==> src/rtl/noc_wrr_arbiter.sv <==
// Weighted round-robin arbiter for NoC output ports.
// Registered one-hot grant, per-agent weight, wormhole lock.
module noc_wrr_arbiter #(
  parameter int NUM_AGENTS = 4,
  parameter int WEIGHT_W = 4,
  localparam int IDX_W = $clog2(NUM_AGENTS)
) (
  input  logic                           clk,
  input  logic                           rst_n,
  input  logic [NUM_AGENTS-1:0]          request,
  input  logic [NUM_AGENTS-1:0]          lock,
  input  logic [NUM_AGENTS*WEIGHT_W-1:0] weight,
  output logic [NUM_AGENTS-1:0]          grant,
  output logic                           grant_valid,
  output logic [IDX_W-1:0]               grant_idx,
  output logic [WEIGHT_W-1:0]            beat_cnt
);

  typedef enum logic {IDLE, OWN} state_t;

  state_t state, state_n;

  logic [IDX_W-1:0] owner, owner_n;
  logic [IDX_W-1:0] ptr, ptr_n;
  logic [IDX_W-1:0] nxt, start, win;
  logic             hit, rel;

  logic [WEIGHT_W-1:0] beat_n, eff_w, eff_n;
  logic [WEIGHT_W-1:0] w_arr [NUM_AGENTS];
  logic [WEIGHT_W-1:0] w_win, w_sat;

  for (genvar g = 0; g < NUM_AGENTS; g++) begin : g_w
    assign w_arr[g] = weight[g*WEIGHT_W +: WEIGHT_W];
  end

  assign nxt = (owner == IDX_W'(NUM_AGENTS-1))
             ? '0 : owner + 1'b1;

  // Owner's successor is the search origin on release.
  assign start = (state == OWN) ? nxt : ptr;

  always_comb begin
    logic [IDX_W-1:0] j;
    hit = 1'b0;
    win = '0;
    j   = '0;
    for (int i = NUM_AGENTS-1; i >= 0; i--) begin
      j = IDX_W'((int'(start) + i) % NUM_AGENTS);
      if (request[j]) begin
        hit = 1'b1;
        win = j;
      end
    end
  end

  assign w_win = w_arr[win];
  assign w_sat = (w_win == '0) ? WEIGHT_W'(1) : w_win;

  assign rel = !request[owner] ||
               ((beat_cnt >= eff_w) && !lock[owner]);

  always_ff @(posedge clk or negedge rst_n) begin
    if (!rst_n) begin
      state    <= IDLE;
      owner    <= '0;
      ptr      <= '0;
      beat_cnt <= '0;
      eff_w    <= '0;
    end else begin
      state    <= state_n;
      owner    <= owner_n;
      ptr      <= ptr_n;
      beat_cnt <= beat_n;
      eff_w    <= eff_n;
    end
  end

  always_comb begin
    state_n = state;
    owner_n = owner;
    ptr_n   = ptr;
    beat_n  = beat_cnt;
    eff_n   = eff_w;
    unique case (state)
      IDLE: begin
        if (hit) begin
          state_n = OWN;
          owner_n = win;
          beat_n  = WEIGHT_W'(1);
          eff_n   = w_sat;
        end
      end
      OWN: begin
        if (rel) begin
          ptr_n = nxt;
          if (hit) begin
            owner_n = win;
            beat_n  = WEIGHT_W'(1);
            eff_n   = w_sat;
          end else begin
            state_n = IDLE;
            owner_n = '0;
            beat_n  = '0;
          end
        end else if (beat_cnt != '1) begin
          beat_n = beat_cnt + 1'b1;
        end
      end
      default: state_n = IDLE;
    endcase
  end

  assign grant_valid = (state == OWN);
  assign grant_idx   = grant_valid ? owner : '0;
  assign grant = grant_valid
               ? (NUM_AGENTS'(1) << owner) : '0;

endmodule

==> config.mk <==
export PLATFORM = ihp-sg13g2
export DESIGN_NAME = noc_wrr_arbiter
export DESIGN_NICKNAME = d
export VERILOG_FILES = /design/src/rtl/noc_wrr_arbiter.sv
export SDC_FILE = /design/constraint.sdc
export NUM_CORES = 1
export LEC_CHECK = 0
export ABC_AREA = 1
export BUFFER_PORTS_ARGS = -buffer_cell sg13g2_buf_2
export CAP_MARGIN = 10
export CORE_AREA = 25 25 88 91
export CTS_BUF_LIST = sg13g2_buf_8
export DETAILED_ROUTE_END_ITERATION = 16
export DIE_AREA = 0 0 113 116
export PLACE_DENSITY = 0.82
export SETUP_SLACK_MARGIN = 0.2
export SYNTH_ARGS = -nofsm -noshare
export SYNTH_HDL_FRONTEND = slang
export SYNTH_SLANG_ARGS = --single-unit
export TNS_END_PERCENT = 10
==> constraint.sdc <==
create_clock -name clk -period 3.6 [get_ports clk]
set_input_delay 0.72 -clock clk [delete_from_list [all_inputs] [get_ports clk]]
set_output_delay 0.72 -clock clk [all_outputs]
set_load 0.02 [all_outputs]
==> summary.txt, run 1 <==
status: finished, final reports clean
CTS Buf Count: 3
wire length per cell: 18.8 µm
clock root cell: buf_8
Worst-Skew Late Latency: 120 ps
commonest non-fill, non-tap cell in the layout: nand2_1
DR vias: 1,222
ratio of cells with drive above 1 in the final layout: 0.233
antenna-violating nets left: 0
r2r setup slk: 1550 ps
CTS tree: done
Final Hold Vio Count: 0
initial core utilization: 0.530
Die Ht: 116 µm
post-CTS repair timing setup buffer count: 0
area added between synthesis and finish: 15.3%
first-pass GRT wire length: 7020 µm
YS warnings: 1
number of global-route vias before repair: 1,234
number of buffers on the longest clock path: 2
GPL Wtd Cong: 0.552
Post-Route WL: 4260 µm
fmax: 480 MHz
RSZ-0062 raised after global routing: false
Metal2 Track Usage GR: 0.109
Worst EP arrival: 2080 ps
flop and latch count out of synthesis: 13
Critical path buffers and inverters: 3
Metal4 usage: 0
crit-path cells: buf_2, inv_1, o21ai_1, nand2_1, o21ai_1, nand2b_1, nand3_1, nand2_2, buf_1, nand2_1, nand2_1, nand2_1, nand2_2, nand2_1, o21ai_1
setup TNS: 0 ps
GR Layer Usage Metal3: 0.0781
final core utilization: 0.611
CP delay by family, top: simple AND/OR/NAND/NOR gates
port bufs: 36
Avg Cell Area, Syn: 11.4 µm²
grt total ovfl: 0
pins over their fanout limit: 0
nets@finish: 254
highest-delay cell along the critical path: nand3_1
DRC: 0
Req. time, crit path: 3600 ps
syn nets: 213
Tcrit/Tclk final: 0.578
commonest cells after routing, fill and taps aside: nand2_1, inv_1, buf_2, nand3_1, o21ai_1
hold crit path type: flop to flop
ant diodes: 0
Worst-path clk slew: 30 ps
std cell rows: 17
setup violators final: 0
CTS sink count: 13
final max-slew violation count: 0
Total GRT Usage: 0.0460
Slew headroom: 0.860
die footprint: 13,100 µm²
Die Wd: 113 µm
largest net degree at the start of global routing: 9
CP startpoint kind: primary input
core area: 4010 µm²
CP most frequent cell: nand2_1
Max stage delay on crit path: 240 ps
n_taps: 0
CP max FO: 8
Cell Area, Synth: 2130 µm²
cts hold-fix bufs: 0
post-synth cell types: 23
GRT Max-Usage Layer: Metal2
Slew @ Worst Pin: 351 ps
Mapped Cells: 187
Post-CTS Resized: 0
antenna violations before repair: 0
io pins: 37
CP Class: primary input to flop
CP endpoint kind: flop
TritonRoute pass-1 iters: 4
MaxCap Viol Count: 0
sequential fraction of the synthesis area: 0.300
htree depth: 1
vias per cell: 5.38
DR iter-0 viols: 88
Period minus WS final: 2080 ps
Clock Skew: 1.19 ps
hpwl dp: 3640 µm
[synth_stat cells]
cell | instances | area, µm²
nor2b_1 | 2 | 18.1
nand3_1 | 27 | 245
nor3_2 | 1 | 16.3
nand4_1 | 1 | 10.9
a22oi_1 | 6 | 65.1
buf_4 | 1 | 14.5
nor2_2 | 2 | 21.8
nor3_1 | 1 | 9.07
o21ai_1 | 16 | 145
nor2_1 | 13 | 94.3
a21oi_2 | 1 | 14.5
nand2_2 | 9 | 98.0
and2_1 | 2 | 18.1
xnor2_1 | 1 | 14.5
inv_1 | 35 | 191
buf_8 | 2 | 47.2
nand2b_1 | 7 | 63.5
a21oi_1 | 4 | 36.3
buf_16 | 1 | 45.4
nor2b_2 | 1 | 12.7
mux2_1 | 1 | 18.1
dfrbpq_1 | 13 | 637
nand2_1 | 40 | 290
[worst paths after layout]
| path | startpoint | to | cells past startpoint |
|---|---|---|---|
| min in group asynchronous | rst_n | eff_w[2] | 1 |
| setup reg to reg | grant_valid | eff_w[2] | 17 |
| max in group asynchronous | rst_n | owner[0] | 2 |
| hold / removal | ptr[1] | ptr[1] | 2 |
| setup / recovery | request[1] | eff_w[2] | 15 |
| hold reg to reg | ptr[1] | ptr[1] | 2 |
[cells by family after synthesis]
kind of cell / count (synthesis) / share of synthesized area
AND/OR/NAND/NOR: 106 / 0.422
buffers and inverters: 39 / 0.140
AO/OA/AOI/OAI: 27 / 0.123
flip-flops: 13 / 0.300
XOR/XNOR: 1 / 0.00683
multiplexers: 1 / 0.00853
[area by class of cell]
type / count / area [µm²]
Multi-Input combinational cell: 135 / 1190
Sequential cell: 13 / 637
Fill cell: 232 / 1560
Clock inverter: 1 / 5.44
Timing Repair Buffer: 40 / 356
Clock buffer: 3 / 70.8
Inverter: 35 / 191
[worst register-to-register path: stages (launching register included)]
cell	delay, ps
dfrbpq_1	250
inv_1	110
nand2_2	50
nand2_2	80
buf_1	150
o21ai_1	200
nand2_1	110
o21ai_1	70
nand2b_1	100
nand3_1	240
nand2_2	100
buf_1	150
nand2_1	70
nand2_1	40
nand2_1	60
nand2_2	40
nand2_1	60
o21ai_1	50
[state kept, by name, indices dropped and copies added (netlist names)]
signal and count:
beat_cnt 4, eff_w 4, owner 2, ptr 2
grant_valid 1
[through the flow]
step	worst slack [ps]	hold WS, ps	instances	cell area [µm²]
after floorplan	1820	266	187	2130
after CTS	1540	289	227	2450
after global placement	1450	279	223	2380
final	1520	286	227	2450
after detailed placement	1410	281	223	2380
after global routing	1280	302	227	2450
[routing by layer]
| layer | up-vias | wire length [µm] |
|---|---|---|
| Metal5 | - | 0 |
| Metal2 | 519 | 2120 |
| Metal1 | 685 | - |
| Metal3 | 18 | 2030 |
| Metal4 | 0 | 107 |
Power of run 1 is not shown: default switching activity piles up to over one toggle a cycle in this logic, so the estimate is an artifact.
==> run 2, diff against run 1 <==
--- a/config.mk
+++ b/config.mk
@@ -8,11 +8,11 @@
 export ABC_AREA = 1
 export BUFFER_PORTS_ARGS = -buffer_cell sg13g2_buf_2
 export CAP_MARGIN = 10
-export CORE_AREA = 25 25 88 91
+export CORE_MARGIN = 25
+export CORE_UTILIZATION = 50
 export CTS_BUF_LIST = sg13g2_buf_8
 export DETAILED_ROUTE_END_ITERATION = 16
-export DIE_AREA = 0 0 113 116
-export PLACE_DENSITY = 0.82
+export PLACE_DENSITY = 0.79
 export SETUP_SLACK_MARGIN = 0.2
 export SYNTH_ARGS = -nofsm -noshare
 export SYNTH_HDL_FRONTEND = slang
==> constraint.sdc (replaced) <==
create_clock -name clk -period 1.8 [get_ports clk]
set_input_delay 0.36 -clock clk [delete_from_list [all_inputs] [get_ports clk]]
set_output_delay 0.36 -clock clk [all_outputs]
set_load 0.02 [all_outputs]
==> run 2 against run 1 <==
Worst setup slack worse by 1400 ps. Via count up 16%. Routed wire length up 20%. Count of clock-buffer cells in the layout unchanged. Flip-flop and latch count unchanged. Global-route usage up 0.20 points. Core utilization up 8.3 points. First-iteration DRC count up 30%. Non-clock buffer count up 23. Final area up 10%. Largest cell class unchanged.
==> summary.txt, run 2 (synthesis gave the netlist of run 1 again) <==
status: finished, final reports clean
setup violators final: 0 (unchanged)
Worst-path clk slew: 30 ps (about the same)
Final Cell Area: 2700 µm² (+10%)
RSZ-0062 raised after global routing: true
area occupied by multi-input gates: 1220 µm² (+2.1%)
pins over their fanout limit: 0 (unchanged)
initial core utilization: 0.547 (+0.0163)
CTS sink count: 13 (unchanged)
Top Registers: beat_cnt (4), eff_w (4)
vias per cell: 5.68 (+5.4%)
die footprint: 13,300 µm² (+1.3%)
CP max FO: 7 (-1)
DRC: 0 (unchanged)
wire length per cell: 20.5 µm (+9.2%)
io pins: 37 (unchanged)
Worst EP arrival: 1670 ps (-410 ps)
ratio of cells with drive above 1 in the final layout: 0.292 (+0.0585)
GPL Wtd Cong: 0.558 (+1.1%)
hpwl dp: 3910 µm (+7.6%)
Final Hold Vio Count: 0 (unchanged)
first-pass GRT wire length: 7600 µm (+8.3%)
n_taps: 0 (unchanged)
CP startpoint kind: flop
CTS Buf Count: 3 (unchanged)
htree depth: 1 (unchanged)
number of global-route vias before repair: 1,313 (+6.4%)
CP endpoint kind: flop
ant diodes: 0 (unchanged)
std cell rows: 16 (-1)
area added between synthesis and finish: 27.0%
largest net degree at the start of global routing: 9 (unchanged)
Worst-Skew Late Latency: 130 ps (about the same)
MaxCap Viol Count: 0 (unchanged)
Reg area: 642 µm² (+0.85%)
Slew headroom: 0.904 (+0.0438)
commonest non-fill, non-tap cell in the layout: buf_2
nets@finish: 277 (+9.1%)
Post-Route WL: 5130 µm (+20%)
setup TNS: 0 ps (unchanged)
commonest cells after routing, fill and taps aside: buf_2, nand2_1, inv_1, nand3_1, buf_1
Total GRT Usage: 0.0481 (+0.00205)
number of buffers on the longest clock path: 2 (unchanged)
final core utilization: 0.694 (+0.0827)
core area: 3890 µm² (-3.0%)
Req. time, crit path: 1810 ps (-1790 ps)
hold crit path type: flop to flop
DR iter-0 viols: 114 (+30%)
clock root cell: buf_8
grt total ovfl: 0 (unchanged)
Die Ht: 115 µm (-0.68%)
Slew @ Worst Pin: 242 ps (-110 ps)
CTS tree: done
placed inst area: 2390 µm² (+0.69%)
antenna violations before repair: 0 (unchanged)
port bufs: 36 (unchanged)
final max-slew violation count: 0 (unchanged)
Clock Skew: 0.386 ps (-0.804 ps)
antenna-violating nets left: 0 (unchanged)
DR vias: 1,419 (+16%)
Die Wd: 115 µm (+2.0%)
Fillers: 206 (-11%)
TritonRoute pass-1 iters: 4 (unchanged)
fmax: 603 MHz
Period minus WS final: 1660 ps
Tcrit/Tclk final: 0.922
CP Class: flop to flop
[run 2: changes by cell type in the layout (fill, tap and decap cells not counted), sizes merged]
cell / previous run / this run
buf: 43 / 66
[run 2: path summary, 6_finish.rpt]
path / slack (ps) / end / depth (start not counted) / from
max: 140 / eff_w[0] / 18 / grant_valid
min: 300 / ptr[1] / 2 / ptr[1]
max reg2reg: 140 / eff_w[0] / 18 / grant_valid
min reg2reg: 300 / ptr[1] / 2 / ptr[1]
max in group asynchronous: 1070 / beat_cnt[0] / 2 / rst_n
min in group asynchronous: 460 / beat_cnt[1] / 1 / rst_n
[run 2: what timing repair did]
item / in CTS / in global routing
endpoints found under the setup margin: 4 / 10
pin swaps: 3 / 19
hold buffers: 0 / 0
gates resized for setup: 9 / 12
setup buffers: 4 / 17
[run 2: stage by stage]
step / cells / hold WS, ps / setup WS [ps]
finish: 250 / 299 / 141
detailed placement: 225 / 286 / 54.6
global route: 250 / 330 / -57.0
CTS: 233 / 295 / 209
floorplan: 187 / 266 / 263
global placement: 225 / 282 / 118
[run 2: final cells by class]
type	count	area share
inverter	35	0.0739
timing repair buffer	63	0.209
multi-input combinational	135	0.451
clock inverter	1	0.00202
clock buffer	3	0.0262
sequential	13	0.238
[run 2: metal layers]
layer | vias up | global-route usage | routed length (µm)
Metal1 | 731 | - | -
Metal5 | - | 0 | 0
Metal4 | 0 | 0.00102 | 326
Metal3 | 57 | 0.0817 | 2250
Metal2 | 631 | 0.113 | 2550
[run 2: critical path, stage by stage, from the launching register on]
cell and delay, ps:
dfrbpq_2 230, nand2_2 80, nand2_2 80, buf_2 90, nand2_1 50, o21ai_1 70, buf_1 110, nand3_1 90
nand2_1 60, nand2_1 60, nand3_1 70, buf_2 110, buf_1 80, nand3_1 80, nand3_1 70, nand2_2 60
nor2_2 60, nand2_2 50, nand2_1 30
Power of run 2 is left out for the same reason.
==> run 3, diff against run 2 <==
--- a/config.mk
+++ b/config.mk
@@ -8,11 +8,13 @@
 export ABC_AREA = 1
 export BUFFER_PORTS_ARGS = -buffer_cell sg13g2_buf_2
 export CAP_MARGIN = 10
+export CELL_PAD_IN_SITES_DETAIL_PLACEMENT = 1
+export CELL_PAD_IN_SITES_GLOBAL_PLACEMENT = 2
 export CORE_MARGIN = 25
-export CORE_UTILIZATION = 50
+export CORE_UTILIZATION = 28
 export CTS_BUF_LIST = sg13g2_buf_8
 export DETAILED_ROUTE_END_ITERATION = 16
-export PLACE_DENSITY = 0.79
+export PLACE_DENSITY_LB_ADDON = 0.1
 export SETUP_SLACK_MARGIN = 0.2
 export SYNTH_ARGS = -nofsm -noshare
 export SYNTH_HDL_FRONTEND = slang
==> run 3 against run 2 <==
Final area is 0.94% lower. Die area up 42%. Critical path depth shrank 3. Clock skew increased by 0.89 ps. Maximum frequency grew 4.5%. Final cell count decreased by 1.2%.
==> summary.txt, run 3 (synthesis gave the netlist of run 1 again) <==
number of global-route vias before repair: 1,384 (+5.4%)
core area: 7190 µm² (+85%)
hpwl dp: 4530 µm (+16%)
CTS sink count: 13 (unchanged)
Total GRT Usage: 0.0390 (-0.00904)
status: finished, final reports clean
initial core utilization: 0.296 (-0.251)
die footprint: 18,800 µm² (+42%)
antenna-violating nets left: 0 (unchanged)
Req. time, crit path: 1810 ps (about the same)
Worst EP arrival: 1600 ps (-70 ps)
hold crit path type: flop to flop
n_taps: 0 (unchanged)
largest net degree at the start of global routing: 9 (unchanged)
clock root cell: buf_8
MaxCap Viol Count: 0 (unchanged)
pins over their fanout limit: 0 (unchanged)
CP startpoint kind: flop
CP Class: flop to flop
commonest non-fill, non-tap cell in the layout: buf_2
Die Wd: 137 µm (+19%)
nets@finish: 274 (-1.1%)
DR iter-0 viols: 61 (-46%)
CTS tree: done
number of buffers on the longest clock path: 2 (unchanged)
RSZ-0062 raised after global routing: true
CP endpoint kind: flop
area added between synthesis and finish: 25.8%
Slew headroom: 0.913 (+0.00897)
CP max FO: 8 (+1)
port bufs: 36 (unchanged)
CTS Buf Count: 3 (unchanged)
std cell rows: 22 (+6)
first-pass GRT wire length: 8700 µm (+14%)
Die Ht: 137 µm (+19%)
setup violators final: 0 (unchanged)
wire length per cell: 22.2 µm (+8.2%)
DRC: 0 (unchanged)
Worst-path clk slew: 30 ps (about the same)
Final Hold Vio Count: 0 (unchanged)
setup TNS: 0 ps (unchanged)
antenna violations before repair: 0 (unchanged)
Fin Hold WS: 300 ps (+1.38 ps)
Top Registers: beat_cnt (4), eff_w (4)
Worst-Skew Late Latency: 130 ps (about the same)
fmax: 629 MHz (+4.5%)
TritonRoute pass-1 iters: 4 (unchanged)
commonest cells after routing, fill and taps aside: buf_2, inv_1, nand2_1, nand3_1, buf_1
io pins: 37 (unchanged)
DR vias: 1,296 (-8.7%)
Clock Skew: 1.27 ps (+0.889 ps)
vias per cell: 5.25 (-7.6%)
Period minus WS final: 1590 ps (-70.8 ps)
final max-slew violation count: 0 (unchanged)
htree depth: 1 (unchanged)
Tcrit/Tclk final: 0.883 (-0.0393)
GPL Wtd Cong: 0.492 (-12%)
Slew @ Worst Pin: 219 ps (-22.5 ps)
ratio of cells with drive above 1 in the final layout: 0.283 (-0.00860)
Post-Route WL: 5480 µm (+6.9%)
grt total ovfl: 0 (unchanged)
ant diodes: 0 (unchanged)
## run 3: final cells by class
class                           count  area [µm²]
Fill cell                         583        4510
Multi-Input combinational cell    135        1220
Sequential cell                    13         640
Timing Repair Buffer               60         543
Inverter                           35         196
Clock buffer                        3        70.8
Clock inverter                      1        5.44
## run 3: worst paths after layout
kind	start	endpoint	slack, ps	cells past startpoint
worst max-delay path	grant_valid	eff_w[0]	210	15
worst min-delay path	ptr[1]	ptr[1]	300	2
worst max register to register	grant_valid	eff_w[0]	210	15
worst min register to register	ptr[1]	ptr[1]	300	2
max in group asynchronous	rst_n	eff_w[3]	1060	2
min in group asynchronous	rst_n	beat_cnt[3]	460	1
## run 3: layer usage
metal	wire length, µm	GRT usage
Metal2	3120	0.0984
Metal3	2340	0.0618
Metal4	18	0
Metal5	0	0
## run 3: metrics by stage
step           cells  instance area [µm²]  utilization  setup WS, ps
2_1_floorplan    187                 2130            -           263
3_3_place_gp     228                 2430        0.338           105
3_5_place_dp     228                 2430        0.338          48.3
4_1_cts          244                 2640        0.368           202
5_1_grt          247                 2670        0.372          42.8
6_report         247                 2670        0.372           211
## run 3: repair_timing
action | CTS | global route
endpoints found under the hold margin | 0 | 0
gates resized for setup | 12 | 2
setup buffers | 12 | 3
endpoints found under the setup margin | 7 | 10
pin swaps | 12 | 7
cloned | 0 | 0
hold buffers | 0 | 0
## run 3: critical path, stage by stage (launching register included)
cell,delay [ps]
dfrbpq_2,220
inv_4,30
nand2_2,30
nand2_2,100
o21ai_1,170
buf_1,120
nand2_2,50
and2_1,80
o21ai_1,140
buf_2,150
nand3_1,90
nand3_1,70
nand2_2,60
nor2_2,60
nand2_1,60
nand2_1,30
Power of run 3 is left out for the same reason.
